Note: the PDK is modified. The flow below ran on IHP SG13G2 with a modified .lib file, in which the cells' delays, pin capacitances and power were randomly rescaled. The results are therefore not those of the original IHP SG13G2. The other PDK files (.lef, .gds, wire RC) are unchanged.

===== config.mk =====
export PLATFORM = ihp-sg13g2
export DESIGN_NAME = pd2_pwr_switch_seq
export DESIGN_NICKNAME = d
export VERILOG_FILES = /design/src/rtl/pd2_pwr_pkg.sv /design/src/rtl/pwr_dly_cnt.sv /design/src/rtl/pd2_pwr_switch_seq.sv
export SDC_FILE = /design/constraint.sdc
export NUM_CORES = 1
export LEC_CHECK = 0
export ABC_AREA = 0
export BUFFER_PORTS_ARGS = -buffer_cell sg13g2_buf_2
export CAP_MARGIN = 10
export CORE_AREA = 20 20 109 112
export DETAILED_ROUTE_END_ITERATION = 8
export DIE_AREA = 0 0 129 132
export LIB_FILES = /design/modified/sg13g2_stdcell_typ_1p20V_25C.lib
export PLACE_DENSITY = 0.45
export SYNTH_ARGS = -nofsm -noshare
export SYNTH_HDL_FRONTEND = slang
export SYNTH_SLANG_ARGS = --single-unit
export TNS_END_PERCENT = 30

===== constraint.sdc =====
create_clock -name i_aon_clk -period 2.8 [get_ports i_aon_clk]
set_input_delay 0.56 -clock i_aon_clk [delete_from_list [all_inputs] [get_ports i_aon_clk]]
set_output_delay 0.56 -clock i_aon_clk [all_outputs]
set_load 0.05 [all_outputs]

===== src/rtl/pd2_pwr_pkg.sv =====
// PD2 power-switch sequencer: shared state encoding, default parameters
// and a small compile-time helper.
package pd2_pwr_pkg;

    typedef enum logic [2:0] {
        ST_OFF       = 3'b000,
        ST_RAMP_UP   = 3'b001,
        ST_SW_WAIT   = 3'b010,
        ST_SETTLE    = 3'b011,
        ST_ON        = 3'b100,
        ST_DRAIN     = 3'b101,
        ST_SLEEP_ACK = 3'b110,
        ST_RAMP_DN   = 3'b111
    } seq_state_t;

    localparam int DEF_NUM_SW_STAGES = 4;
    localparam int DEF_STAGE_DLY     = 8;
    localparam int DEF_SETTLE_DLY    = 16;
    localparam int DEF_IDLE_CYCLES   = 4;
    localparam int DEF_TIMEOUT_CYC   = 255;

    function automatic int max2(input int a, input int b);
        return (a > b) ? a : b;
    endfunction

endpackage


===== src/rtl/pwr_dly_cnt.sv =====
// Saturating up-counter with clear, load and enable. done_o is high once
// the count has reached the limit presented on lim_i.
module pwr_dly_cnt #(
    parameter int W = 8
) (
    input  logic         clk_i,
    input  logic         rst_i,
    input  logic         clr_i,
    input  logic         ld_i,
    input  logic [W-1:0] ld_val_i,
    input  logic         en_i,
    input  logic [W-1:0] lim_i,
    output logic         done_o
);

    logic [W-1:0] cnt_q, cnt_d;

    // Next count: clear beats load beats increment; increment stops at all-ones.
    always_comb begin
        cnt_d = cnt_q;
        if (clr_i)
            cnt_d = '0;
        else if (ld_i)
            cnt_d = ld_val_i;
        else if (en_i && (cnt_q != {W{1'b1}}))
            cnt_d = cnt_q + 1'b1;
    end

    // Count register.
    always_ff @(posedge clk_i) begin
        if (rst_i)
            cnt_q <= '0;
        else
            cnt_q <= cnt_d;
    end

    assign done_o = (cnt_q >= lim_i);

endmodule


===== src/rtl/pd2_pwr_switch_seq.sv =====
// PD2 power-switch sequencer. Ramps the switch chain up one segment at a
// time, waits for the chain ack and a settle time, then acks power-on.
// On a sleep request it drains bus activity, acks sleep, and ramps down in
// reverse order once power-on is withdrawn.
// Optional: define PD2_SW_TIMEOUT_EN to abort a ramp whose switch ack never
// arrives (sticky o_sw_err, falls through to ramp-down).
module pd2_pwr_switch_seq
    import pd2_pwr_pkg::*;
#(
    parameter int NUM_SW_STAGES = DEF_NUM_SW_STAGES,
    parameter int STAGE_DLY     = DEF_STAGE_DLY,
    parameter int SETTLE_DLY    = DEF_SETTLE_DLY,
    parameter int IDLE_CYCLES   = DEF_IDLE_CYCLES,
    parameter int TIMEOUT_CYC   = DEF_TIMEOUT_CYC
) (
    input  logic                     i_aon_clk,
    input  logic                     i_soc_pwr_on_rst,
    input  logic                     i_pwr_on_req,
    input  logic                     i_hw_sleep_req,
    input  logic                     i_pd2_busy,
    input  logic                     i_sw_ack,
    output logic                     o_pwr_on_ack,
    output logic                     o_hw_sleep_ack,
    output logic [NUM_SW_STAGES-1:0] o_sw_en,
    output logic                     o_sw_err,
    output logic [2:0]               o_seq_state
);

    localparam int MAX_DLY = max2(max2(STAGE_DLY, SETTLE_DLY), max2(IDLE_CYCLES, TIMEOUT_CYC));
    localparam int CNT_W   = $clog2(MAX_DLY + 1);

    // Limits are N-1: the exit decision is taken in the N-th cycle so the
    // new state shows up exactly N cycles after entry.
    localparam logic [CNT_W-1:0] STAGE_LIM  = CNT_W'(STAGE_DLY - 1);
    localparam logic [CNT_W-1:0] SETTLE_LIM = CNT_W'(SETTLE_DLY - 1);
    localparam logic [CNT_W-1:0] IDLE_LIM   = CNT_W'((IDLE_CYCLES > 0) ? IDLE_CYCLES - 1 : 0);
`ifdef PD2_SW_TIMEOUT_EN
    localparam logic [CNT_W-1:0] TMO_LIM    = CNT_W'(TIMEOUT_CYC - 1);
`endif
    localparam logic [NUM_SW_STAGES-1:0] SW_LSB = NUM_SW_STAGES'(1);

    seq_state_t                 state_q, state_d;
    logic                       armed_q, armed_d;
    logic [NUM_SW_STAGES-1:0]   sw_en_q, sw_en_d;
    logic                       pwr_on_ack_q, pwr_on_ack_d;
    logic                       sleep_ack_q, sleep_ack_d;

    logic                       cnt_clr, cnt_en, cnt_done, step;
    logic [CNT_W-1:0]           cnt_lim;

    // One timer serves every timed state; it restarts on each state change,
    // on each ramp step, and whenever PD2 reports busy while draining.
    always_comb begin
        cnt_lim = STAGE_LIM;
        case (state_q)
            ST_SETTLE:  cnt_lim = SETTLE_LIM;
            ST_DRAIN:   cnt_lim = IDLE_LIM;
`ifdef PD2_SW_TIMEOUT_EN
            ST_SW_WAIT: cnt_lim = TMO_LIM;
`endif
            default: ;
        endcase
        step    = ((state_q == ST_RAMP_UP) || (state_q == ST_RAMP_DN)) && cnt_done;
        cnt_en  = (state_q != ST_OFF) && (state_q != ST_ON) && (state_q != ST_SLEEP_ACK);
        cnt_clr = (state_d != state_q) || step || ((state_q == ST_DRAIN) && i_pd2_busy);
    end

    pwr_dly_cnt #(.W(CNT_W)) u_tmr (
        .clk_i    (i_aon_clk),
        .rst_i    (i_soc_pwr_on_rst),
        .clr_i    (cnt_clr),
        .ld_i     (1'b0),
        .ld_val_i ({CNT_W{1'b0}}),
        .en_i     (cnt_en),
        .lim_i    (cnt_lim),
        .done_o   (cnt_done)
    );

    // Next state and armed flag; each state tests only its own exit.
    always_comb begin
        state_d = state_q;
        armed_d = armed_q;
        case (state_q)
            ST_OFF:       if (i_pwr_on_req) state_d = ST_RAMP_UP;
            ST_RAMP_UP:   if (cnt_done && sw_en_q[NUM_SW_STAGES-1]) state_d = ST_SW_WAIT;
            ST_SW_WAIT: begin
                if (i_sw_ack)
                    state_d = ST_SETTLE;
`ifdef PD2_SW_TIMEOUT_EN
                else if (cnt_done)
                    state_d = ST_RAMP_DN;
`endif
            end
            ST_SETTLE: begin
                if (cnt_done) begin
                    state_d = ST_ON;
                    armed_d = 1'b0;
                end
            end
            ST_ON: begin
                // The FSM still holds sleep high while waiting for power-on
                // ack; only a request seen after a low cycle counts.
                if (!i_hw_sleep_req)
                    armed_d = 1'b1;
                else if (armed_q)
                    state_d = ST_DRAIN;
            end
            ST_DRAIN: begin
                if (!i_hw_sleep_req)
                    state_d = ST_ON;
                else if (!i_pd2_busy && cnt_done)
                    state_d = ST_SLEEP_ACK;
            end
            ST_SLEEP_ACK: if (!i_pwr_on_req) state_d = ST_RAMP_DN;
            ST_RAMP_DN:   if ((sw_en_q == '0) && !i_sw_ack) state_d = ST_OFF;
            default:      state_d = ST_OFF;
        endcase
    end

    // Registered outputs: switch enables step with the timer, acks follow the next state.
    always_comb begin
        sw_en_d = sw_en_q;
        case (state_q)
            ST_OFF:     if (state_d == ST_RAMP_UP) sw_en_d = SW_LSB;
            ST_RAMP_UP: if (step && !sw_en_q[NUM_SW_STAGES-1]) sw_en_d = (sw_en_q << 1) | SW_LSB;
            ST_RAMP_DN: if (step) sw_en_d = sw_en_q >> 1;
            default:    if (state_d == ST_RAMP_DN) sw_en_d = sw_en_q >> 1;
        endcase
        pwr_on_ack_d = (state_d == ST_ON) || (state_d == ST_DRAIN) || (state_d == ST_SLEEP_ACK);
        sleep_ack_d  = !((state_d == ST_ON) || (state_d == ST_DRAIN));
    end

    // State and output registers; reset opens every switch on the next edge.
    always_ff @(posedge i_aon_clk) begin
        if (i_soc_pwr_on_rst) begin
            state_q      <= ST_OFF;
            armed_q      <= 1'b0;
            sw_en_q      <= '0;
            pwr_on_ack_q <= 1'b0;
            sleep_ack_q  <= 1'b1;
        end else begin
            state_q      <= state_d;
            armed_q      <= armed_d;
            sw_en_q      <= sw_en_d;
            pwr_on_ack_q <= pwr_on_ack_d;
            sleep_ack_q  <= sleep_ack_d;
        end
    end

`ifdef PD2_SW_TIMEOUT_EN
    logic err_q;

    // Sticky timeout flag, set when SW_WAIT gives up.
    always_ff @(posedge i_aon_clk) begin
        if (i_soc_pwr_on_rst)
            err_q <= 1'b0;
        else if ((state_q == ST_SW_WAIT) && (state_d == ST_RAMP_DN))
            err_q <= 1'b1;
    end

    assign o_sw_err = err_q;
`else
    assign o_sw_err = 1'b0;
`endif

    assign o_pwr_on_ack   = pwr_on_ack_q;
    assign o_hw_sleep_ack = sleep_ack_q;
    assign o_sw_en        = sw_en_q;
    assign o_seq_state    = state_q;

endmodule


===== ihp-sg13g2_excerpts/config.mk =====
# Excerpt of ihp-sg13g2/config.mk
# The design's config.mk overrides what is set with ?=.
export DONT_USE_CELLS += \
sg13g2_lgcp_1 \
sg13g2_sighold \
sg13g2_slgcp_1 \
sg13g2_dfrbp_2
export MIN_ROUTING_LAYER    ?= Metal2
export MAX_ROUTING_LAYER    ?= Metal5

===== ihp-sg13g2_excerpts/tech.lef =====
# Excerpt of ihp-sg13g2/lef/sg13g2_tech.lef
LAYER Metal2
  TYPE ROUTING ;
  DIRECTION VERTICAL ;
  PITCH 0.48 ;
  WIDTH 0.20 ;
END Metal2
LAYER Metal3
  TYPE ROUTING ;
  DIRECTION HORIZONTAL ;
  PITCH 0.42 ;
  WIDTH 0.20 ;
END Metal3
LAYER Metal4
  TYPE ROUTING ;
  DIRECTION VERTICAL ;
  PITCH 0.48 ;
  WIDTH 0.20 ;
END Metal4
LAYER Metal5
  TYPE ROUTING ;
  DIRECTION HORIZONTAL ;
  PITCH 0.42 ;
  WIDTH 0.20 ;
END Metal5
# Excerpt of ihp-sg13g2/lef/sg13g2_stdcell.lef
SITE CoreSite
  CLASS CORE ;
  SIZE 0.48 BY 3.78 ;
END CoreSite

===== ihp-sg13g2_excerpts/setRC.tcl =====
# Excerpt of ihp-sg13g2/setRC.tcl
# Resistance in kohm and capacitance in pF, per um of wire. Final timing uses extracted values instead.
set_layer_rc -layer Metal2 -resistance 2.53519E-03 -capacitance 1.69121E-04
set_layer_rc -layer Metal3 -resistance 1.54329E-03 -capacitance 1.82832E-04
set_layer_rc -layer Metal4 -resistance 6.31424E-04 -capacitance 1.66454E-04
set_layer_rc -layer Metal5 -resistance 6.84051E-04 -capacitance 8.57431E-05
set_wire_rc -signal -resistance 2.07259E-03 -capacitance 1.73072E-04
set_wire_rc -clock -resistance 2.48603E-03 -capacitance 1.44812E-04

===== ihp-sg13g2_excerpts/modified/cells.lib =====
/* Modified .lib (not the original IHP SG13G2 values) */
/* An excerpt, not the whole library; the values are the modified ones that the flow read. Cells:
   for some kinds of gate, the type with the most instances after synthesis (run 1). Some cells of
   the worst setup path after layout (run 1) are included. Some of that path's arcs have their delay
   table, with only the index points near the path's slews and loads. Where several tables fit an
   arc's edges, the slowest sets its delay; tables that set no delay on this path are left out. The
   other tables are samples, cut to their first index points. Everything else is left out. */
/* /design/modified/sg13g2_stdcell_typ_1p20V_25C.lib (modified) */
library (sg13g2_stdcell_typ_1p20V_25C) {
  delay_model : table_lookup;
  capacitive_load_unit (1,pf);
  leakage_power_unit : "1pW";
  time_unit : "1ns";
  voltage_unit : "1V";
  nom_voltage : 1.2;
  power_lut_template (POWER_7x7ds1) {
    variable_1 : input_transition_time;
    variable_2 : total_output_net_capacitance;
  }
  lu_table_template (TIMING_DELAY_7x7ds1) {
    variable_1 : input_net_transition;
    variable_2 : total_output_net_capacitance;
  }
  power_lut_template (passive_POWER_7x1ds1) {
    variable_1 : input_transition_time;
  }
  cell (sg13g2_a221oi_1) {
    area : 14.5152;
    pin (Y) {
      direction : "output";
      function : "!((A1*A2)+(B1*B2)+C1)";
      timing () {
        related_pin : "B1";
        timing_sense : negative_unate;
        timing_type : combinational;
        when : "(A1 * !A2 * B2 * !C1)";
        cell_rise (TIMING_DELAY_7x7ds1) {
          index_1 ("0.0186, 0.0966, 0.174");
          index_2 ("0.001, 0.0234");
          values ( \
            "0.0916182, 0.284383", \
            "0.117221, 0.312912", \
            "0.135923, 0.33784" \
          );
        }
      }
    }
    pin (A1) {
      direction : "input";
      capacitance : 0.00255123;
    }
    pin (A2) {
      direction : "input";
      capacitance : 0.00258212;
    }
    pin (B1) {
      direction : "input";
      capacitance : 0.0025151;
    }
    pin (B2) {
      direction : "input";
      capacitance : 0.00259771;
    }
    pin (C1) {
      direction : "input";
      capacitance : 0.00245607;
    }
  }
  cell (sg13g2_a22oi_1) {
    area : 10.8486;
    cell_leakage_power : 284.673;
    pin (Y) {
      direction : "output";
      function : "!((A1*A2)+(B1*B2))";
    }
    pin (A1) {
      direction : "input";
      capacitance : 0.0026691;
    }
    pin (A2) {
      direction : "input";
      capacitance : 0.00266229;
    }
    pin (B1) {
      direction : "input";
      capacitance : 0.00261257;
    }
    pin (B2) {
      direction : "input";
      capacitance : 0.00259324;
    }
  }
  cell (sg13g2_and2_1) {
    area : 9.072;
    cell_leakage_power : 233.937;
    pin (X) {
      direction : "output";
      function : "(A*B)";
    }
    pin (A) {
      direction : "input";
      capacitance : 0.00185607;
    }
    pin (B) {
      direction : "input";
      capacitance : 0.00185137;
    }
  }
  cell (sg13g2_and4_1) {
    area : 14.5152;
    pin (X) {
      direction : "output";
      function : "(A*B*C*D)";
      timing () {
        related_pin : "C";
        timing_sense : positive_unate;
        timing_type : combinational;
        cell_fall (TIMING_DELAY_7x7ds1) {
          index_1 ("0.0186, 0.0966");
          index_2 ("0.001, 0.0234, 0.039");
          values ( \
            "0.0693376, 0.125019, 0.158464", \
            "0.106135, 0.162548, 0.196115" \
          );
        }
      }
    }
    pin (A) {
      direction : "input";
      capacitance : 0.00172993;
    }
    pin (B) {
      direction : "input";
      capacitance : 0.00182193;
    }
    pin (C) {
      direction : "input";
      capacitance : 0.00181857;
    }
    pin (D) {
      direction : "input";
      capacitance : 0.00182438;
    }
  }
  cell (sg13g2_buf_2) {
    area : 9.072;
    cell_leakage_power : 265.056;
    pin (X) {
      direction : "output";
      function : "A";
      timing () {
        related_pin : "A";
        timing_sense : positive_unate;
        timing_type : combinational;
        cell_rise (TIMING_DELAY_7x7ds1) {
          index_1 ("0.0186, 0.0966, 0.174");
          index_2 ("0.001, 0.0468, 0.078");
          values ( \
            "0.0426119, 0.0959135, 0.129175", \
            "0.0710664, 0.125189, 0.158414", \
            "0.0894771, 0.144726, 0.178002" \
          );
        }
      }
    }
    pin (A) {
      direction : "input";
      capacitance : 0.00214779;
    }
  }
  cell (sg13g2_dfrbpq_1) {
    area : 48.9888;
    cell_leakage_power : 964.875;
    pin (Q) {
      direction : "output";
      function : "IQ";
      timing () {
        related_pin : "CLK";
        timing_sense : non_unate;
        timing_type : rising_edge;
        cell_rise (TIMING_DELAY_7x7ds1) {
          index_1 ("0.0186, 0.0966");
          index_2 ("0.001, 0.0234");
          values ( \
            "0.118797, 0.168383", \
            "0.147351, 0.197374" \
          );
        }
      }
    }
    pin (CLK) {
      direction : "input";
      capacitance : 0.00229883;
      internal_power () {
        rise_power (passive_POWER_7x1ds1) {
          index_1 ("0.0186, 0.0966");
          values ( \
            "0.00927931, 0.00895482" \
          );
        }
      }
    }
    pin (D) {
      direction : "input";
      capacitance : 0.00117828;
    }
    pin (RESET_B) {
      direction : "input";
      capacitance : 0.00422193;
    }
    ff (IQ,IQN) {
      clear : "RESET_B'";
      clocked_on : "CLK";
      next_state : "D";
    }
  }
  cell (sg13g2_inv_1) {
    area : 5.4432;
    cell_leakage_power : 127.266;
    pin (Y) {
      direction : "output";
      function : "!(A)";
      timing () {
        related_pin : "A";
        timing_sense : negative_unate;
        timing_type : combinational;
        cell_rise (TIMING_DELAY_7x7ds1) {
          index_1 ("0.0186, 0.0966, 0.174");
          index_2 ("0.001, 0.0234");
          values ( \
            "0.0131614, 0.054334", \
            "0.0254934, 0.0815226", \
            "0.031654, 0.103059" \
          );
        }
      }
    }
    pin (A) {
      direction : "input";
      capacitance : 0.00209324;
    }
  }
  cell (sg13g2_mux2_2) {
    area : 19.9584;
    cell_leakage_power : 559.819;
    pin (X) {
      direction : "output";
      function : "(!S*A0)+(S*A1)";
      timing () {
        related_pin : "S";
        timing_sense : positive_unate;
        timing_type : combinational;
        when : "(!A0 * A1)";
        cell_fall (TIMING_DELAY_7x7ds1) {
          index_1 ("0.0186, 0.0966");
          index_2 ("0.001, 0.0468");
          values ( \
            "0.111249, 0.178964", \
            "0.138271, 0.205981" \
          );
        }
      }
    }
    pin (A0) {
      direction : "input";
      capacitance : 0.00252259;
    }
    pin (A1) {
      direction : "input";
      capacitance : 0.0026165;
    }
    pin (S) {
      direction : "input";
      capacitance : 0.00458838;
    }
  }
  cell (sg13g2_nand2_1) {
    area : 7.2576;
    cell_leakage_power : 147.055;
    pin (Y) {
      direction : "output";
      function : "!(A*B)";
    }
    pin (A) {
      direction : "input";
      capacitance : 0.00317452;
    }
    pin (B) {
      direction : "input";
      capacitance : 0.00327593;
    }
  }
  cell (sg13g2_nand3_1) {
    area : 9.072;
    pin (Y) {
      direction : "output";
      function : "!(A*B*C)";
      timing () {
        related_pin : "B";
        timing_sense : negative_unate;
        timing_type : combinational;
        cell_fall (TIMING_DELAY_7x7ds1) {
          index_1 ("0.0966, 0.174");
          index_2 ("0.001, 0.0234, 0.039");
          values ( \
            "0.0539246, 0.151684, 0.215244", \
            "0.0655771, 0.173135, 0.237805" \
          );
        }
      }
    }
    pin (A) {
      direction : "input";
      capacitance : 0.00316775;
    }
    pin (B) {
      direction : "input";
      capacitance : 0.00331044;
    }
    pin (C) {
      direction : "input";
      capacitance : 0.00327709;
    }
  }
  cell (sg13g2_nor2_1) {
    area : 7.2576;
    cell_leakage_power : 87.8989;
    pin (Y) {
      direction : "output";
      function : "!(A+B)";
      internal_power () {
        related_pin : "B";
        rise_power (POWER_7x7ds1) {
          index_1 ("0.0186, 0.0966, 0.174");
          index_2 ("0.001, 0.0234");
          values ( \
            "0.00231879, 0.0027525", \
            "0.0022322, 0.00248956", \
            "0.00239216, 0.0024666" \
          );
        }
      }
    }
    pin (A) {
      direction : "input";
      capacitance : 0.0026758;
    }
    pin (B) {
      direction : "input";
      capacitance : 0.00256877;
    }
  }
  cell (sg13g2_nor3_2) {
    area : 16.3296;
    pin (Y) {
      direction : "output";
      function : "!(A+B+C)";
      timing () {
        related_pin : "A";
        timing_sense : negative_unate;
        timing_type : combinational;
        cell_rise (TIMING_DELAY_7x7ds1) {
          index_1 ("0.0186, 0.0966");
          index_2 ("0.001, 0.0468");
          values ( \
            "0.0593473, 0.233336", \
            "0.0806568, 0.25659" \
          );
        }
      }
    }
    pin (A) {
      direction : "input";
      capacitance : 0.00506853;
    }
    pin (B) {
      direction : "input";
      capacitance : 0.00506158;
    }
    pin (C) {
      direction : "input";
      capacitance : 0.00490323;
    }
  }
  cell (sg13g2_o21ai_1) {
    area : 9.072;
    cell_leakage_power : 200.091;
    pin (Y) {
      direction : "output";
      function : "!((A1+A2)*B1)";
      timing () {
        related_pin : "A1";
        timing_sense : negative_unate;
        timing_type : combinational;
        cell_rise (TIMING_DELAY_7x7ds1) {
          index_1 ("0.0186, 0.0966, 0.174");
          index_2 ("0.001, 0.0234");
          values ( \
            "0.0594889, 0.199028", \
            "0.08486, 0.227868", \
            "0.101357, 0.252551" \
          );
        }
      }
      internal_power () {
        related_pin : "B1";
        rise_power (POWER_7x7ds1) {
          index_1 ("0.0186, 0.0966, 0.174");
          index_2 ("0.001, 0.0234");
          values ( \
            "0.00200232, 0.00260952", \
            "0.00182099, 0.00233046", \
            "0.0019963, 0.00215943" \
          );
        }
      }
    }
    pin (A1) {
      direction : "input";
      capacitance : 0.00252866;
    }
    pin (A2) {
      direction : "input";
      capacitance : 0.00250545;
    }
    pin (B1) {
      direction : "input";
      capacitance : 0.00240722;
    }
  }
  cell (sg13g2_or4_1) {
    area : 14.5152;
    cell_leakage_power : 199.815;
    pin (X) {
      direction : "output";
      function : "(A+B+C+D)";
      timing () {
        related_pin : "A";
        timing_sense : positive_unate;
        timing_type : combinational;
        cell_rise (TIMING_DELAY_7x7ds1) {
          index_1 ("0.0186, 0.0966, 0.174");
          index_2 ("0.001, 0.0234, 0.039");
          values ( \
            "0.043232, 0.0878022, 0.116081", \
            "0.0708032, 0.115276, 0.143564", \
            "0.0898554, 0.135118, 0.163303" \
          );
        }
      }
    }
    pin (A) {
      direction : "input";
      capacitance : 0.00201852;
    }
    pin (B) {
      direction : "input";
      capacitance : 0.00194778;
    }
    pin (C) {
      direction : "input";
      capacitance : 0.00192222;
    }
    pin (D) {
      direction : "input";
      capacitance : 0.00185819;
    }
  }
  cell (sg13g2_tiehi) {
    area : 7.2576;
    cell_leakage_power : 83.0345;
    pin (L_HI) {
      direction : "output";
      function : "1";
    }
  }
  cell (sg13g2_xnor2_1) {
    area : 14.5152;
    cell_leakage_power : 414.854;
    pin (Y) {
      direction : "output";
      function : "!(A^B)";
      timing () {
        related_pin : "A";
        timing_sense : non_unate;
        timing_type : combinational;
        cell_rise (TIMING_DELAY_7x7ds1) {
          index_1 ("0.0186, 0.0966, 0.174");
          index_2 ("0.001, 0.0234, 0.039");
          values ( \
            "0.0375333, 0.128626, 0.190679", \
            "0.0565371, 0.150822, 0.213127", \
            "0.0683426, 0.169993, 0.232836" \
          );
        }
      }
    }
    pin (A) {
      direction : "input";
      capacitance : 0.00573423;
    }
    pin (B) {
      direction : "input";
      capacitance : 0.00519008;
    }
  }
}

# results with the modified .lib
# After elaboration in Yosys (flattened, before gate mapping)
# Cells that the tools add are included.
word_totals:
  romBits: 0
  input_bits: 6
  out_inout_bits: 10
  ff_bits: 18
  elab_cells: 75
  memories: 0
  latchBits: 0
  ram_bits: 0
classes:
  n_reduce_logical: 26
  eq_ne: 21
  n_shift: 0
  order_cmp: 1
  bitwise_logic: 0
  div_mod_pow: 0
  muxes: 20
  n_addsub: 1
  multipliers: 0
op_table:
  columns: ["cell", "count"]
  rows:
  - ["$mux 3", 10]
  - ["$eq 3x3->1 const B", 8]
  - ["$pmux 3 s8", 1]
  - ["$mux 4", 4]
  - ["$pmux 4 s3", 1]
  - ["$logic_and 1x1->1", 9]
  - ["$add 8x1->8 const B", 1]
  - ["$ge 8x4->1", 1]
  - ["$ne 2x2->1 const B", 4]
  - ["$ne 8x8->1 const B", 1]
  - ["$pmux 4 s2", 1]
  - ["$eq 3x1->1 const B", 2]
  - ["$eq 3x2->1 const B", 2]
  - ["$ne 3x3->1 const B", 2]
  - ["$logic_or 1x1->1", 5]
  - ["$logic_not 1->1", 4]
  - ["$logic_not 4->1", 1]
  - ["$reduce_and 4->1", 1]
  - ["$reduce_bool 4->1", 1]
  - ["$logic_not 3->1", 1]
  - ["$ne 3x3->1", 1]
  - ["$reduce_and 3->1", 1]
  - ["$reduce_bool 3->1", 1]
  - ["$mux 1", 2]
  - ["4 further kinds", 4]

# Depth between registers and ports, before layout
# Gate-level depths: netlist (run 1).
depth:
  depth_word: 11
  depth_mapped: 8
  ltp_nobuf: 6

# By module
# Synthesis (run 1) repeated with hierarchy kept, for this count alone.
unflattened:
  cells_unflattened: 181
  hier_area_um2: 2472.9
by_module_without_submodules:
  columns: ["module", "area_each_um2", "n_inst", "cells_each", "seq_area_each_um2"]
  rows:
  - ["pd2_pwr_switch_seq", 1320.8, 1, 95, 489.9]
  - ["pwr_dly_cnt", 1152.1, 1, 86, 391.9]

# Worst setup path before layout (run 1)
# Ideal clock, no wire load.
synth_path:
  kind: "input -> register"
  start: "input port i_sw_ack"
  end: "register u_tmr.cnt_q[6]"
  arrival_ps: 1155
  path_slack_ps: 1552
  path_buffers: 0
  cell_stages: 6
  t_required_ps: 2707
  setup_time_ps: 93
  path_cell_list: "or2_1 > and4_1 > a221oi_1 > nand3_1 > mux2_2 > nor3_2"
synth_via:
  elab_chain_cells: 8
synth_lines:
  columns: ["element", "line", "text"]
  rows:
  - ["start, declared", "pd2_pwr_switch_seq.sv:21", "input logic i_sw_ack,"]
  - ["$logic_not 1->1", "pd2_pwr_switch_seq.sv:115", "ST_RAMP_DN: if ((sw_en_q == '0) && !i_sw_ack) state_d = ST_OFF;"]
  - ["$logic_and 1x1->1", "pd2_pwr_switch_seq.sv:115", null]
  - ["$mux 3", "pd2_pwr_switch_seq.sv:115", null]
  - ["$pmux 3 s8 *", "pd2_pwr_switch_seq.sv:83", "case (state_q)"]
  - ["$ne 3x3->1 *", "pd2_pwr_switch_seq.sv:65", "cnt_clr = (state_d != state_q) || step || ((state_q == ST_DRAIN) && i_pd2_busy);"]
  - ["$logic_or 1x1->1 * (2 in a row)", "pd2_pwr_switch_seq.sv:65", null]
  - ["$reduce_or 2->1 (no source line) *", null, null]
  - ["end signal, assigned", "pwr_dly_cnt.sv:34", "cnt_q <= cnt_d;"]
  - ["end, declared", "pwr_dly_cnt.sv:16", "logic [W-1:0] cnt_q, cnt_d;"]
# Every way passes the cells marked *; elsewhere a longest branch is shown, timed or not.
# A chain may end at the register's enable or synchronous reset.

# Worst setup path in the final report (run 1)
layout_path:
  start: "input port i_pwr_on_req"
  end: "register u_tmr.cnt_q[6]"
layout_via:
  elab_chain_cells: 6
layout_lines:
  columns: ["element", "line", "text"]
  rows:
  - ["start, declared", "pd2_pwr_switch_seq.sv:18", "input logic i_pwr_on_req,"]
  - ["$mux 3 (on tied branches)", "pd2_pwr_switch_seq.sv:114, pd2_pwr_switch_seq.sv:84", null]
  - ["$pmux 3 s8 *", "pd2_pwr_switch_seq.sv:83", null]
  - ["$ne 3x3->1 *", "pd2_pwr_switch_seq.sv:65", null]
  - ["$logic_or 1x1->1 * (2 in a row)", "pd2_pwr_switch_seq.sv:65", null]
  - ["$reduce_or 2->1 (no source line) *", null, null]
# Marked as above.

# Use of the excerpt's cells after synthesis (run 1)
synth_cell_usage:
  columns: ["cell_type", "count", "total_area_um2"]
  rows:
  - ["dfrbpq_1", 18, 881.8]
  - ["nor2_1", 18, 130.6]
  - ["nand2_1", 13, 94.3]
  - ["inv_1", 13, 70.8]
  - ["o21ai_1", 12, 108.9]
  - ["a22oi_1", 8, 86.8]
  - ["buf_2", 7, 63.5]
  - ["and2_1", 6, 54.4]
  - ["nand3_1", 6, 54.4]
  - ["xnor2_1", 5, 72.6]
  - ["a221oi_1", 4, 58.1]
  - ["and4_1", 3, 43.5]
  - ["mux2_2", 1, 20.0]
  - ["nor3_2", 1, 16.3]
  - ["or4_1", 1, 14.5]
  - ["tiehi", 1, 7.3]
  - ["other types (13)", 44, 453.6]
  - ["all cells", 161, 2231.4]

# Cell delays on the worst setup path of the routed design (run 1)
# With extracted wires. A load is pins plus wire; the timer also models wire resistance, so a delay can differ from the table's value at that load.
layout_launch:
  kind: "input -> register"
  input_arrival_ns: 0.5600
layout_arcs:
  columns: ["cell_type", "pins", "edge_in_out", "wire_delay_in_ns", "input_slew_ns", "fanout", "output_load_pF", "arc_delay_ns"]
  rows:
  - ["buf_2", "A -> X", "rise -> rise", 0.0000, 0.0001, 3, 0.0124, 0.0490]
  - ["nand3b_1", "B -> Y", "rise -> fall", 0.0002, 0.0267, 1, 0.0037, 0.0514]
  - ["and4_1", "C -> X", "fall -> fall", 0.0000, 0.0409, 2, 0.0061, 0.0926]
  - ["a221oi_1", "B1 -> Y", "fall -> rise", 0.0000, 0.0306, 2, 0.0087, 0.1622]
  - ["nand3_1", "B -> Y", "rise -> fall", 0.0000, 0.1655, 2, 0.0115, 0.1143]
  - ["mux2_2", "S -> X", "fall -> fall", 0.0002, 0.0871, 8, 0.0388, 0.1902]
  - ["nor3_2", "A -> Y", "fall -> rise", 0.0005, 0.0815, 1, 0.0027, 0.0830]
layout_path_end:
  arrival_ns: 1.3038
  t_required_ns: 2.8454
  path_slack_ns: 1.5416

# results with the modified .lib
==> key figures, run 1 <==
Layout
  – Post-Layout Cell Count: 196
  – Fin area: about 2500 µm²
  – Diodes inserted: 0
  – Nets: between 200 and 250
  – Footprint of the multi-input gates: 1156 µm²
  – Layout filler cell count: 548
  – Share of layout cells above drive strength 1: 11.73%
  – P&R area growth vs syn: 13.01%
  – Sequential Area: 881.8 µm²

Yosys
  – Sequential fraction of the synthesis area: 39.52%
  – Yosys top cell area share: between 30% and 40%
  – Netlist Area Pre-Place: 2232 µm²
  – Number of distinct library cells after synthesis: 29
  – Largest cells by area after synthesis: dfrbpq_1, nor2_1, o21ai_1, nand2_1, a22oi_1
  – FF+latch count, synth: 18
  – Leading area contributor after synthesis: dfrbpq_1
  – Syn Area/Cell: 13.86 µm²
  – Syn. warnings: 1
  – Cells after synthesis: 161

Power and ir drop
  – Max VDD drop: between 900 and 1000 µV
  – Seq pwr share: 61.2%
  – Leak: 473.6 nW
  – Psw: 89.27 µW
  – Clock share of power: between 20% and 30%
  – Sw Ratio: 18.34%
  – Internal power: 397.0 µW
  – PD cells: 193.0 nW/µm²
  – Logic gate share of total power: 10.4%
  – Design Power: 486.7 µW

Critical path
  – CP Max Fanout: 8
  – Critical Path RT: around 2.9 ns
  – Worst path max stage delay: 0.19 ns
  – Critical path cell sequence: buf_2 -> nand3b_1 -> and4_1 -> a221oi_1 -> nand3_1 -> mux2_2 -> nor3_2
  – Slowest cell on crit path: mux2_2
  – Endpoint type of the worst setup path: flop
  – Bufs and invs on worst path: 1
  – Arr. time, crit path: 1.30 ns
  – R2r startpoint: o_seq_state[2]
  – Flop2flop setup slack: about 1.6 ns
  – Startpoint types: input pin
  – Worst R2R End: o_sw_en[2]
  – Depth of the worst register-to-register path: 8
  – CP top delay family: simple AND/OR/NAND/NOR gates
  – Kind of critical path: input pin to flop

Place
  – Cell Area, Placed: roughly 2400 µm²
  – Detailed Place HPWL: 3386 µm
  – Number of I/O port buffers: 14
  – DP Cell Count: 189
  – Pre-CTS WS: 1.411 ns
  – GPL Wtd Cong: 0.4608

Clock tree
  – Post-CTS setup buffer count: 0
  – Hold Buf Count CTS: 0
  – Number of buffers created by CTS: 5
  – Root Buffer: buf_4
  – CTS tree: built
  – Post-CTS sizing: 0
  – Clock-pin slew of the registers on the worst-case setup and hold paths: 0.03 ns
  – Clock Path Buffers: 2
  – H-tree Lvls: 2
  – Clock latency reported for the late side of the worst-skew pair: about 0.14 ns
  – CTS Sinks: 18

Global route
  – Tot GR Track Use: 3.772%
  – Total gr overflow: 0
  – Vias in the first global route: 1,278
  – Pin count of the biggest net entering global routing: 9
  – Initial antenna violation count: 0
  – First-pass GRT wire length: 7221 µm

Timing
  – Final Setup Violations: 0
  – Slew @ Worst Pin: between 0.2 and 0.3 ns
  – Min Tclk post-route: 1.258 ns
  – Final worst setup slack: between 1.5 and 2 ns
  – Worst Skew: 0.002002 ns
  – Slew headroom: around nine tenths
  – Final Hold Viols: 0
  – Max-slew violations: 0
  – Final setup TNS: 0 ns
  – Final period util: around 45%
  – Fmax achieved: just under 800 MHz
  – Max-fanout violation count: 0
  – RSZ-0062 raised after global routing: false

Floorplanning
  – Core area: 7720 µm²
  – IO Count: 16
  – Die Ht: 132 µm
  – Initial Util: 28.91%
  – Die width: 129 µm
  – Die area: 17,030 µm²
  – FP Rows: 23
  – # Taps: 0

Route
  – Drt first pass iters: 4
  – Average wire per standard cell: 21.95 µm
  – WL final: approximately 4300 µm
  – Vias per inst: 6.071
  – DRT iter0 DRCs: 43
  – Antenna Nets Post-Route: 0
  – Residual DRC count: 0
  – Vias: 1,190

Min path
  – Hold Path End: u_tmr.cnt_q[7]
  – Worst hold path startpoint: u_tmr.cnt_q[7]
  – Hold Path Class: flop to flop
  – Hold Path Stages: 2

Flow run
  – Max Cap Viol: 0

Outcome
  – Status: completed
==> cells in the final DEF, fill, tap and decap left out, types with 2 or more instances in the layout <==
| cell type | count |
|---|---|
| buf_4 | 5 |
| a22oi_1 | 8 |
| and3_1 | 2 |
| and4_1 | 3 |
| nand3b_1 | 3 |
| dfrbpq_1 | 18 |
| o21ai_1 | 12 |
| and2_1 | 6 |
| nand2b_1 | 2 |
| buf_2 | 16 |
| nor2b_1 | 4 |
| inv_1 | 13 |
| a21oi_1 | 7 |
| a221oi_1 | 4 |
| nand4_1 | 6 |
| nor3_1 | 7 |
| nor4_1 | 4 |
| a21o_1 | 3 |
| xnor2_1 | 5 |
| tiehi | 18 |
| buf_1 | 8 |
| nand3_1 | 6 |
| nor2_1 | 18 |
| nand2_1 | 13 |
==> flip-flops by register name, summed over array words and instances (netlist names) <==
| name | count |
|---|---|
| u_tmr.cnt_q | 8 |
| o_sw_en | 4 |
| o_seq_state | 3 |
| armed_q | 1 |
| o_hw_sleep_ack | 1 |
| o_pwr_on_ack | 1 |
==> routing by layer <==
layer,GRT usage (%),routed length (µm)
Metal3,6.180,1917
Metal4,0,74
Metal2,9.191,2309
Metal5,0,0
==> cells by family after synthesis <==
group	after synthesis	share of synthesized area (%)
mux	1	0.8944
compound gates	34	15.92
flops	18	39.52
simple gates	77	31.71
xor+xnor	5	3.252
other cells	2	0.6505
buf+inv	24	8.050
==> tightest hold or removal path: cells and delay by family, from the launching register on <==
family / cells / cell delay [ns]
AOI/OAI and AO/OA: 1 / 0.04
DFF: 1 / 0.15
buffers and inverters: 1 / 0.02
==> synth_stat cells <==
| cell | n |
|---|---|
| a21o_1 | 3 |
| a21oi_1 | 7 |
| a221oi_1 | 4 |
| a22oi_1 | 8 |
| and2_1 | 6 |
| and3_1 | 2 |
| and4_1 | 3 |
| buf_1 | 3 |
| buf_2 | 7 |
| buf_8 | 1 |
| dfrbpq_1 | 18 |
| inv_1 | 13 |
| mux2_2 | 1 |
| nand2_1 | 13 |
| nand2b_1 | 2 |
| nand3_1 | 6 |
| nand3b_1 | 3 |
| nand4_1 | 6 |
| nor2_1 | 18 |
| nor2b_1 | 4 |
| nor3_1 | 7 |
| nor3_2 | 1 |
| nor4_1 | 4 |
| o21ai_1 | 12 |
| or2_1 | 1 |
| or4_1 | 1 |
| tiehi | 1 |
| tielo | 1 |
| xnor2_1 | 5 |
==> power groups by stage <==
stage               clock, mW  sequential (mW)  combinational (mW)
floorplan                   0            0.305              0.0329
global placement            0            0.300              0.0504
detailed placement          0            0.300              0.0501
CTS                     0.144            0.298              0.0502
global route            0.159            0.298              0.0567
finish                  0.139            0.298              0.0505
==> area by class of cell <==
class	instances	share of cell area, %
Inverter	13	2.806
Timing Repair Buffer	22	7.338
Sequential cell	18	34.96
Multi-Input combinational cell	117	45.83
Clock buffer	7	3.597
Tie cell	19	5.468
==> per-stage QoR <==
stage               util (%)  hold slack [ns]
floorplan                  -           0.2171
global placement       31.49           0.2315
detailed placement     31.49           0.2381
CTS                    32.67           0.2442
global route           32.67           0.2624
finish                 32.67           0.2400
==> worst max path at each step <==
stage / startpoint / to / slack (ns) / cells after the start
5_1_grt: i_sw_ack / u_tmr.cnt_q[7] / 1.46 / 7
2_1_floorplan: i_sw_ack / u_tmr.cnt_q[6] / 1.55 / 6
6_report: i_pwr_on_req / u_tmr.cnt_q[6] / 1.54 / 7
4_1_cts: i_pwr_on_req / u_tmr.cnt_q[6] / 1.55 / 7
3_5_place_dp: i_pwr_on_req / u_tmr.cnt_q[6] / 1.41 / 7
3_3_place_gp: i_sw_ack / u_tmr.cnt_q[6] / 1.42 / 7
No activity file was read; power rests on OpenSTA's default activity.
==> run 2: changes to the inputs <==
Settings changed: PLACE_DENSITY 0.45 to 0.46.
Clock period 2.8 ns to 1 ns, I/O delays scaled along.
# results with the modified .lib
==> run 2 against run 1 <==
The run now ends with negative setup slack unresolved. Sequential power grew to 2.8 times the previous value. Die area is the same. Design area grew 14%. Critical path type is now flop to flop. Highest routed layer is now Metal5.
==> key figures, run 2 (synthesis gave the netlist of run 1 again) <==
Route
  – DRT iter0 DRCs: 62 (was 43)
  – Antenna Nets Post-Route: 0 (unchanged)
  – Average wire per standard cell: 20.42 µm (was 21.95 µm)
  – Metal4 Wirelength: 148 µm (was 74 µm)
  – Residual DRC count: 0 (unchanged)
  – Drt first pass iters: 4 (unchanged)
  – Metal3 routed WL: 2012 µm (was 1917 µm)
  – WL final: 4716 µm (was 4302 µm)
  – Vias per inst: 5.758 (was 6.071)
  – DRT Metal2 WL: 2544 µm (was 2309 µm)
  – Vias: 1,330 (was 1,190)

Min path
  – Hold Path Class: input pin to flop (was flop to flop)

Layout
  – Max reg flops: 8 (unchanged)
  – Most common cell after layout, fill and taps aside: buf_1
  – Diodes inserted: 0 (unchanged)
  – Most frequent cells in the layout: buf_1, buf_2, tiehi (was nor2_1, dfrbpq_1, tiehi)
  – Nets: 236 (was 202)
  – P&R area growth vs syn: 28.62% (was 13.01%)
  – Reg with most FFs: u_tmr.cnt_q (unchanged)
  – Share of layout cells above drive strength 1: 17.75% (was 11.73%)
  – Fin area: 2870 µm² (was 2522 µm²)

Timing
  – Slew headroom: 93.63% (was 89.23%)
  – Final Hold Viols: 0 (unchanged)
  – Min Tclk post-route: 1.010 ns
  – RSZ-0062 raised after global routing: true (was false)
  – Worst Skew: 0.005181 ns (was 0.002002 ns)
  – Max-fanout violation count: 0 (unchanged)
  – Final worst setup slack: -0.01031 ns (was 1.542 ns)
  – Final period util: 101.0%
  – Slew @ Worst Pin: 0.1596 ns (was 0.2700 ns)
  – Max-slew violations: 0 (unchanged)
  – Fmax achieved: 989.8 MHz
  – Final Setup Violations: 4 (was 0)

Clock tree
  – Root Buffer: buf_4 (unchanged)
  – Hold Buf Count CTS: 0 (unchanged)
  – Clock Path Buffers: 2 (unchanged)
  – CTS Sinks: 18 (unchanged)
  – Clock-pin slew of the registers on the worst-case setup and hold paths: 0.03 ns (about the same)
  – H-tree Lvls: 2 (unchanged)
  – Clock latency reported for the late side of the worst-skew pair: 0.14 ns (about the same)
  – Number of buffers created by CTS: 5 (unchanged)
  – CTS tree: built (unchanged)

Place
  – Pre-CTS WS: -0.01122 ns (was 1.411 ns)
  – Cell Area, Placed: 2669 µm² (was 2431 µm²)
  – Detailed Place HPWL: 3718 µm (was 3386 µm)
  – Number of I/O port buffers: 14 (unchanged)
  – GPL Wtd Cong: 0.4555 (was 0.4608)

Critical path
  – Worst path max stage delay: 0.20 ns (was 0.19 ns)
  – Endpoint type of the worst setup path: flop (unchanged)
  – CP top delay family: simple AND/OR/NAND/NOR gates (unchanged)
  – Kind of critical path: flop to flop (was input pin to flop)
  – Slowest cell on crit path: mux2_2 (unchanged)
  – Arr. time, crit path: 1.05 ns (was 1.30 ns)
  – Critical Path RT: 1.04 ns (was 2.85 ns)
  – Critical path cell sequence: buf_8 -> or2_1 -> and4_1 -> a221oi_1 -> nand3_1 -> mux2_2 -> a21oi_2 (was buf_2 -> nand3b_1 -> and4_1 -> a221oi_1 -> nand3_1 -> mux2_2 -> nor3_2)
  – Startpoint types: flop (was input pin)
  – Bufs and invs on worst path: 1 (unchanged)
  – CP Max Fanout: 8 (unchanged)

Floorplanning
  – Die Ht: 132 µm (unchanged)
  – Die area: 17,030 µm² (unchanged)
  – FP Rows: 23 (unchanged)
  – # Taps: 0 (unchanged)
  – IO Count: 16 (unchanged)
  – Core area: 7720 µm² (unchanged)
  – Die width: 129 µm (unchanged)
  – Initial Util: 28.91% (unchanged)

Outcome
  – Status: finished with violations (was completed)
  – Failing checks: negative setup slack

Power and ir drop
  – Max VDD drop: 3472 µV (was 906.9 µV)
  – Leak: 444.8 nW (was 473.6 nW)
  – PD cells: 487.8 nW/µm² (was 193.0 nW/µm²)

Global route
  – Total gr overflow: 0 (unchanged)
  – Vias in the first global route: 1,345 (was 1,278)
  – Pin count of the biggest net entering global routing: 9 (unchanged)
  – Initial antenna violation count: 0 (unchanged)
  – First-pass GRT wire length: 7790 µm (was 7221 µm)
  – Tot GR Track Use: 4.042% (was 3.772%)

Flow run
  – Max Cap Viol: 0 (unchanged)
==> run 2: cell types whose count changed in the layout (fill, tap and decap cells not counted), sizes merged <==
cell	delta
buf	+35
==> run 2: what timing repair did <==
| action | CTS | global route |
|---|---|---|
| endpoints found under the setup margin | 4 | 13 |
| setup buffers | 1 | 3 |
| pin swaps | 1 | 9 |
| resized for setup | 2 | 7 |
==> run 2: final cells by class <==
class / instances / area (µm²)
inverter: 13 / 70.76
sequential: 18 / 887.2
clock buffer: 8 / 97.98
fill: 542 / 4850
timing repair buffer: 56 / 477.2
tie: 19 / 137.9
multi-input combinational: 117 / 1199
==> run 2: power by group <==
| group | internal [mW] | switching [mW] |
|---|---|---|
| Sequential | 0.829 | 0.00785 |
| Combinational | 0.0654 | 0.0954 |
| Clock | 0.245 | 0.158 |
| Total | 1.14 | 0.261 |
==> run 2: path summary, 6_finish.rpt <==
check / start / end / slack (ns) / cells past startpoint
worst min-delay path: i_soc_pwr_on_rst / armed_q / 0.23 / 4
worst max-delay path: o_seq_state[2] / u_tmr.cnt_q[7] / -0.01 / 7
worst min register to register: u_tmr.cnt_q[7] / u_tmr.cnt_q[7] / 0.25 / 2
worst max register to register: o_seq_state[2] / u_tmr.cnt_q[7] / -0.01 / 7
==> run 2: per-stage QoR <==
step                      total power [mW]  hold slack [ns]  utilization (%)  instances   TNS, ns
after floorplan                     0.9474           0.2171                -        178         0
after global routing                 1.469           0.2578            37.18        231   -0.8955
final                                1.400           0.2340            37.18        231  -0.02858
after detailed placement            0.9983           0.2395            34.57        219  -0.01423
after global placement              0.9976           0.2315            34.57        219         0
after CTS                            1.408           0.2335            36.22        228         0
==> run 2: metal layers <==
| layer | part of all wire, % | GRT usage, % |
|---|---|---|
| Metal4 | 3.1 | 0.02687 |
| Metal5 | 0.23 | 0 |
| Metal2 | 54 | 10.10 |
| Metal3 | 43 | 6.395 |
==> run 2: worst register-to-register path, stage delays in order (launching register included) <==
cell	delay (ns)
dfrbpq_2	0.17
buf_8	0.06
or2_1	0.06
and4_1	0.09
a221oi_1	0.17
nand3_1	0.10
mux2_2	0.20
a21oi_2	0.07
==> run 3: changes to the inputs <==
Settings changed: ABC_AREA 0 to 1, CORE_AREA 20 20 109 112 to 20 20 108 111, DIE_AREA 0 0 129 132 to 0 0 128 131, SKIP_CTS_REPAIR_TIMING from default to 1.
# results with the modified .lib
==> run 3 against run 2 <==
The flow now finishes without violations. Clock power is 1% lower. Design area down 4.6%. Sequential cell count stayed put. Cell count is 5.2% higher. Core utilization down 1.3 points. Clock skew fell by 0.0022 ns. Critical endpoint is now o_sw_en[2]. Highest routed layer is now Metal4.
==> key figures, run 3 <==
Outcome
  – Status: completed (was finished with violations)

Global route
  – Tot GR Track Use: 3.378% (was 4.042%)
  – Metal4 global-route usage: 0% (was 0.02687%)
  – Initial antenna violation count: 0 (unchanged)
  – Metal3 Track Usage GR: 5.013% (was 6.395%)
  – Total gr overflow: 0 (unchanged)
  – Vias in the first global route: 1,152 (was 1,345)
  – First-pass GRT wire length: 6343 µm (was 7790 µm)
  – Pin count of the biggest net entering global routing: 9 (unchanged)
  – Grt peak-use layer: Metal2 (unchanged)
  – Metal2 GRT Util: 8.900% (was 10.10%)

Route
  – Average wire per standard cell: 16.22 µm (was 20.42 µm)
  – Residual DRC count: 0 (unchanged)
  – DRT iter0 DRCs: 18 (was 62)
  – Antenna Nets Post-Route: 0 (unchanged)
  – Vias: 1,128 (was 1,330)
  – Vias per inst: 4.642 (was 5.758)
  – WL final: 3941 µm (was 4716 µm)
  – Drt first pass iters: 4 (unchanged)

Min path
  – Hold Path End: o_seq_state[0] (was armed_q)
  – Worst hold path startpoint: i_soc_pwr_on_rst (unchanged)
  – Hold Path Class: input pin to flop (unchanged)
  – Hold Path Stages: 2 (was 4)

Layout
  – Share of layout cells above drive strength 1: 21.81% (was 17.75%)
  – Most common cell after layout, fill and taps aside: nand2_1 (was buf_1)
  – Layout filler cell count: 545 (was 542)
  – Footprint of the multi-input gates: 1061 µm² (was 1199 µm²)
  – Post-Layout Cell Count: 243 (was 231)
  – Reg with most FFs: u_tmr.cnt_q (unchanged)
  – Final Util: 35.88% (was 37.18%)
  – Nets: 249 (was 236)
  – Most frequent cells in the layout: nand2_1, inv_1, buf_1 (was buf_1, buf_2, tiehi)
  – P&R area growth vs syn: 27.43% (was 28.62%)
  – Max reg flops: 8 (unchanged)
  – Diodes inserted: 0 (unchanged)
  – Sequential Area: 887.2 µm² (unchanged)

Timing
  – Max-slew violations: 0 (unchanged)
  – Worst Skew: 0.002957 ns (was 0.005181 ns)
  – Final period util: 95.62% (was 101.0%)
  – Min Tclk post-route: 0.9562 ns (was 1.010 ns)
  – RSZ-0062 raised after global routing: true (unchanged)
  – Slew headroom: 94.07% (was 93.63%)
  – Fmax achieved: 1046 MHz (was 989.8 MHz)
  – Final worst setup slack: 0.04376 ns (was -0.01031 ns)
  – Final Hold Viols: 0 (unchanged)
  – Slew @ Worst Pin: 0.1488 ns (was 0.1596 ns)
  – Final setup TNS: 0 ns (was -0.02858 ns)
  – Max-fanout violation count: 0 (unchanged)
  – Final Setup Violations: 0 (was 4)

Yosys
  – Synth top cells by count: nand2_1, inv_1, dfrbpq_1, nor2_1, nand3_1 (was dfrbpq_1, nor2_1, inv_1, nand2_1, o21ai_1)
  – Count leader, synth: nand2_1
  – FF+latch count, synth: 18 (unchanged)
  – Syn Area/Cell: 12.08 µm² (was 13.86 µm²)
  – Post-synth top flop: dfrbpq_1 (unchanged)
  – Largest cells by area after synthesis: dfrbpq_1, nand2_1, inv_1, nor2_1, nand3_1 (was dfrbpq_1, nor2_1, o21ai_1, nand2_1, a22oi_1)
  – Syn. warnings: 1 (unchanged)
  – Leading area contributor after synthesis: dfrbpq_1 (unchanged)
  – Sequential fraction of the synthesis area: 41.01% (was 39.52%)
  – Cells after synthesis: 178 (was 161)
  – Yosys top cell area share: 41.01% (was 39.52%)
  – Netlist Area Pre-Place: 2150 µm² (was 2232 µm²)
  – Number of distinct library cells after synthesis: 24 (was 29)

Clock tree
  – CTS tree: built (unchanged)
  – CTS Sinks: 18 (unchanged)
  – Clock Path Buffers: 2 (unchanged)
  – Number of buffers created by CTS: 5 (unchanged)
  – Clock latency reported for the late side of the worst-skew pair: 0.13 ns (was 0.14 ns)
  – Root Buffer: buf_4 (unchanged)
  – Clock-pin slew of the registers on the worst-case setup and hold paths: 0.03 ns (about the same)
  – H-tree Lvls: 2 (unchanged)

Critical path
  – CP Max Fanout: 6 (was 8)
  – R2r startpoint: o_seq_state[2] (unchanged)
  – Endpoint type of the worst setup path: flop (unchanged)
  – Arr. time, crit path: 1.00 ns (was 1.05 ns)
  – Flop2flop setup slack: 0.04 ns (was -0.01 ns)
  – Startpoint types: flop (unchanged)
  – Depth of the worst register-to-register path: 16 (was 7)
  – Kind of critical path: flop to flop (unchanged)
  – Worst R2R End: o_sw_en[2] (was u_tmr.cnt_q[7])
  – Critical Path RT: 1.05 ns (was 1.04 ns)

Place
  – GPL Wtd Cong: 0.4531 (was 0.4555)
  – DP Cell Count: 228 (was 219)
  – Detailed Place HPWL: 3174 µm (was 3718 µm)
  – Pre-CTS WS: -0.05099 ns (was -0.01122 ns)
  – Number of I/O port buffers: 14 (unchanged)

Floorplanning
  – # Taps: 0 (unchanged)
  – Initial Util: 28.15% (was 28.91%)
  – Die Ht: 131 µm (was 132 µm)
  – Die area: 16,770 µm² (was 17,030 µm²)
  – Die width: 128 µm (was 129 µm)
  – Core area: 7637 µm² (was 7720 µm²)
  – IO Count: 16 (unchanged)
  – FP Rows: 23 (unchanged)

Power and ir drop
  – Leak: 449.4 nW (was 444.8 nW)
  – PD cells: 544.4 nW/µm² (was 487.8 nW/µm²)
  – Max VDD drop: 4900 µV (was 3472 µV)

Flow run
  – Max Cap Viol: 0 (unchanged)
run 3: cell count changes in the layout (fill, tap and decap cells not counted), moves of 5 or more:
cell and delta:
nor2_1 -5, a22oi_1 -8, nand3_1 +8, buf_1 -9, inv_2 +6, nand2_2 +8, inv_1 +18, nand2_1 +26
nor2_2 +8
run 3: worst max path at each step:
stage	from	end	slack (ns)
floorplan	o_seq_state[2]	u_tmr.cnt_q[7]	0.02
global placement	i_sw_ack	o_sw_en[3]	-0.05
detailed placement	i_sw_ack	o_sw_en[2]	-0.05
CTS	o_seq_state[0]	o_sw_en[2]	-0.02
global route	o_seq_state[2]	o_sw_en[1]	-0.03
finish	o_seq_state[2]	o_sw_en[2]	0.04
run 3: report_power, final:
part / switching, mW / total, mW / internal [mW]
clock: 0.164 / 0.397 / 0.233
combinational: 0.152 / 0.239 / 0.0871
sequential: 0.0118 / 0.855 / 0.843
run 3: kinds of logic after synthesis:
kind of cell,count (synthesis),share of synthesized area (%)
XOR/XNOR,3,2.025
AO/OA/AOI/OAI,15,6.498
other,2,0.6751
buffers and inverters,39,10.97
flip-flops,18,41.01
AND/OR/NAND/NOR,101,38.82
run 3: worst max-delay path: stages, from the launching register on:
cell      delay, ns
dfrbpq_2       0.16
buf_2          0.06
nor2_2         0.04
nand2_1        0.03
nand3_1        0.03
nand3_1        0.13
nand2_1        0.06
inv_2          0.02
nor2_2         0.05
nand3_1        0.05
inv_1          0.03
nand2_2        0.03
nand2_2        0.04
nand2_2        0.06
nand2_1        0.03
inv_2          0.02
nor2_2         0.03
run 3: metrics by stage:
| stage | area (µm²) | power [mW] | hold WS, ns |
|---|---|---|---|
| global placement | 2531 | 1.081 | 0.2389 |
| detailed placement | 2531 | 1.080 | 0.2393 |
| floorplan | 2279 | 1.007 | 0.2181 |
| CTS | 2622 | 1.495 | 0.1625 |
| finish | 2740 | 1.492 | 0.1688 |
| global route | 2740 | 1.572 | 0.1611 |
run 3: layout make-up:
cell class | count | area share, %
multi-input combinational | 119 | 38.74
inverter | 37 | 7.748
clock buffer | 7 | 3.311
timing repair buffer | 43 | 12.78
tie | 19 | 5.033
sequential | 18 | 32.38
run 3: per-layer routing:
layer / wire [µm] / vias up
Metal5: 0 / -
Metal2: 2259 / 458
Metal1: - / 663
Metal4: 43 / 0
Metal3: 1638 / 7
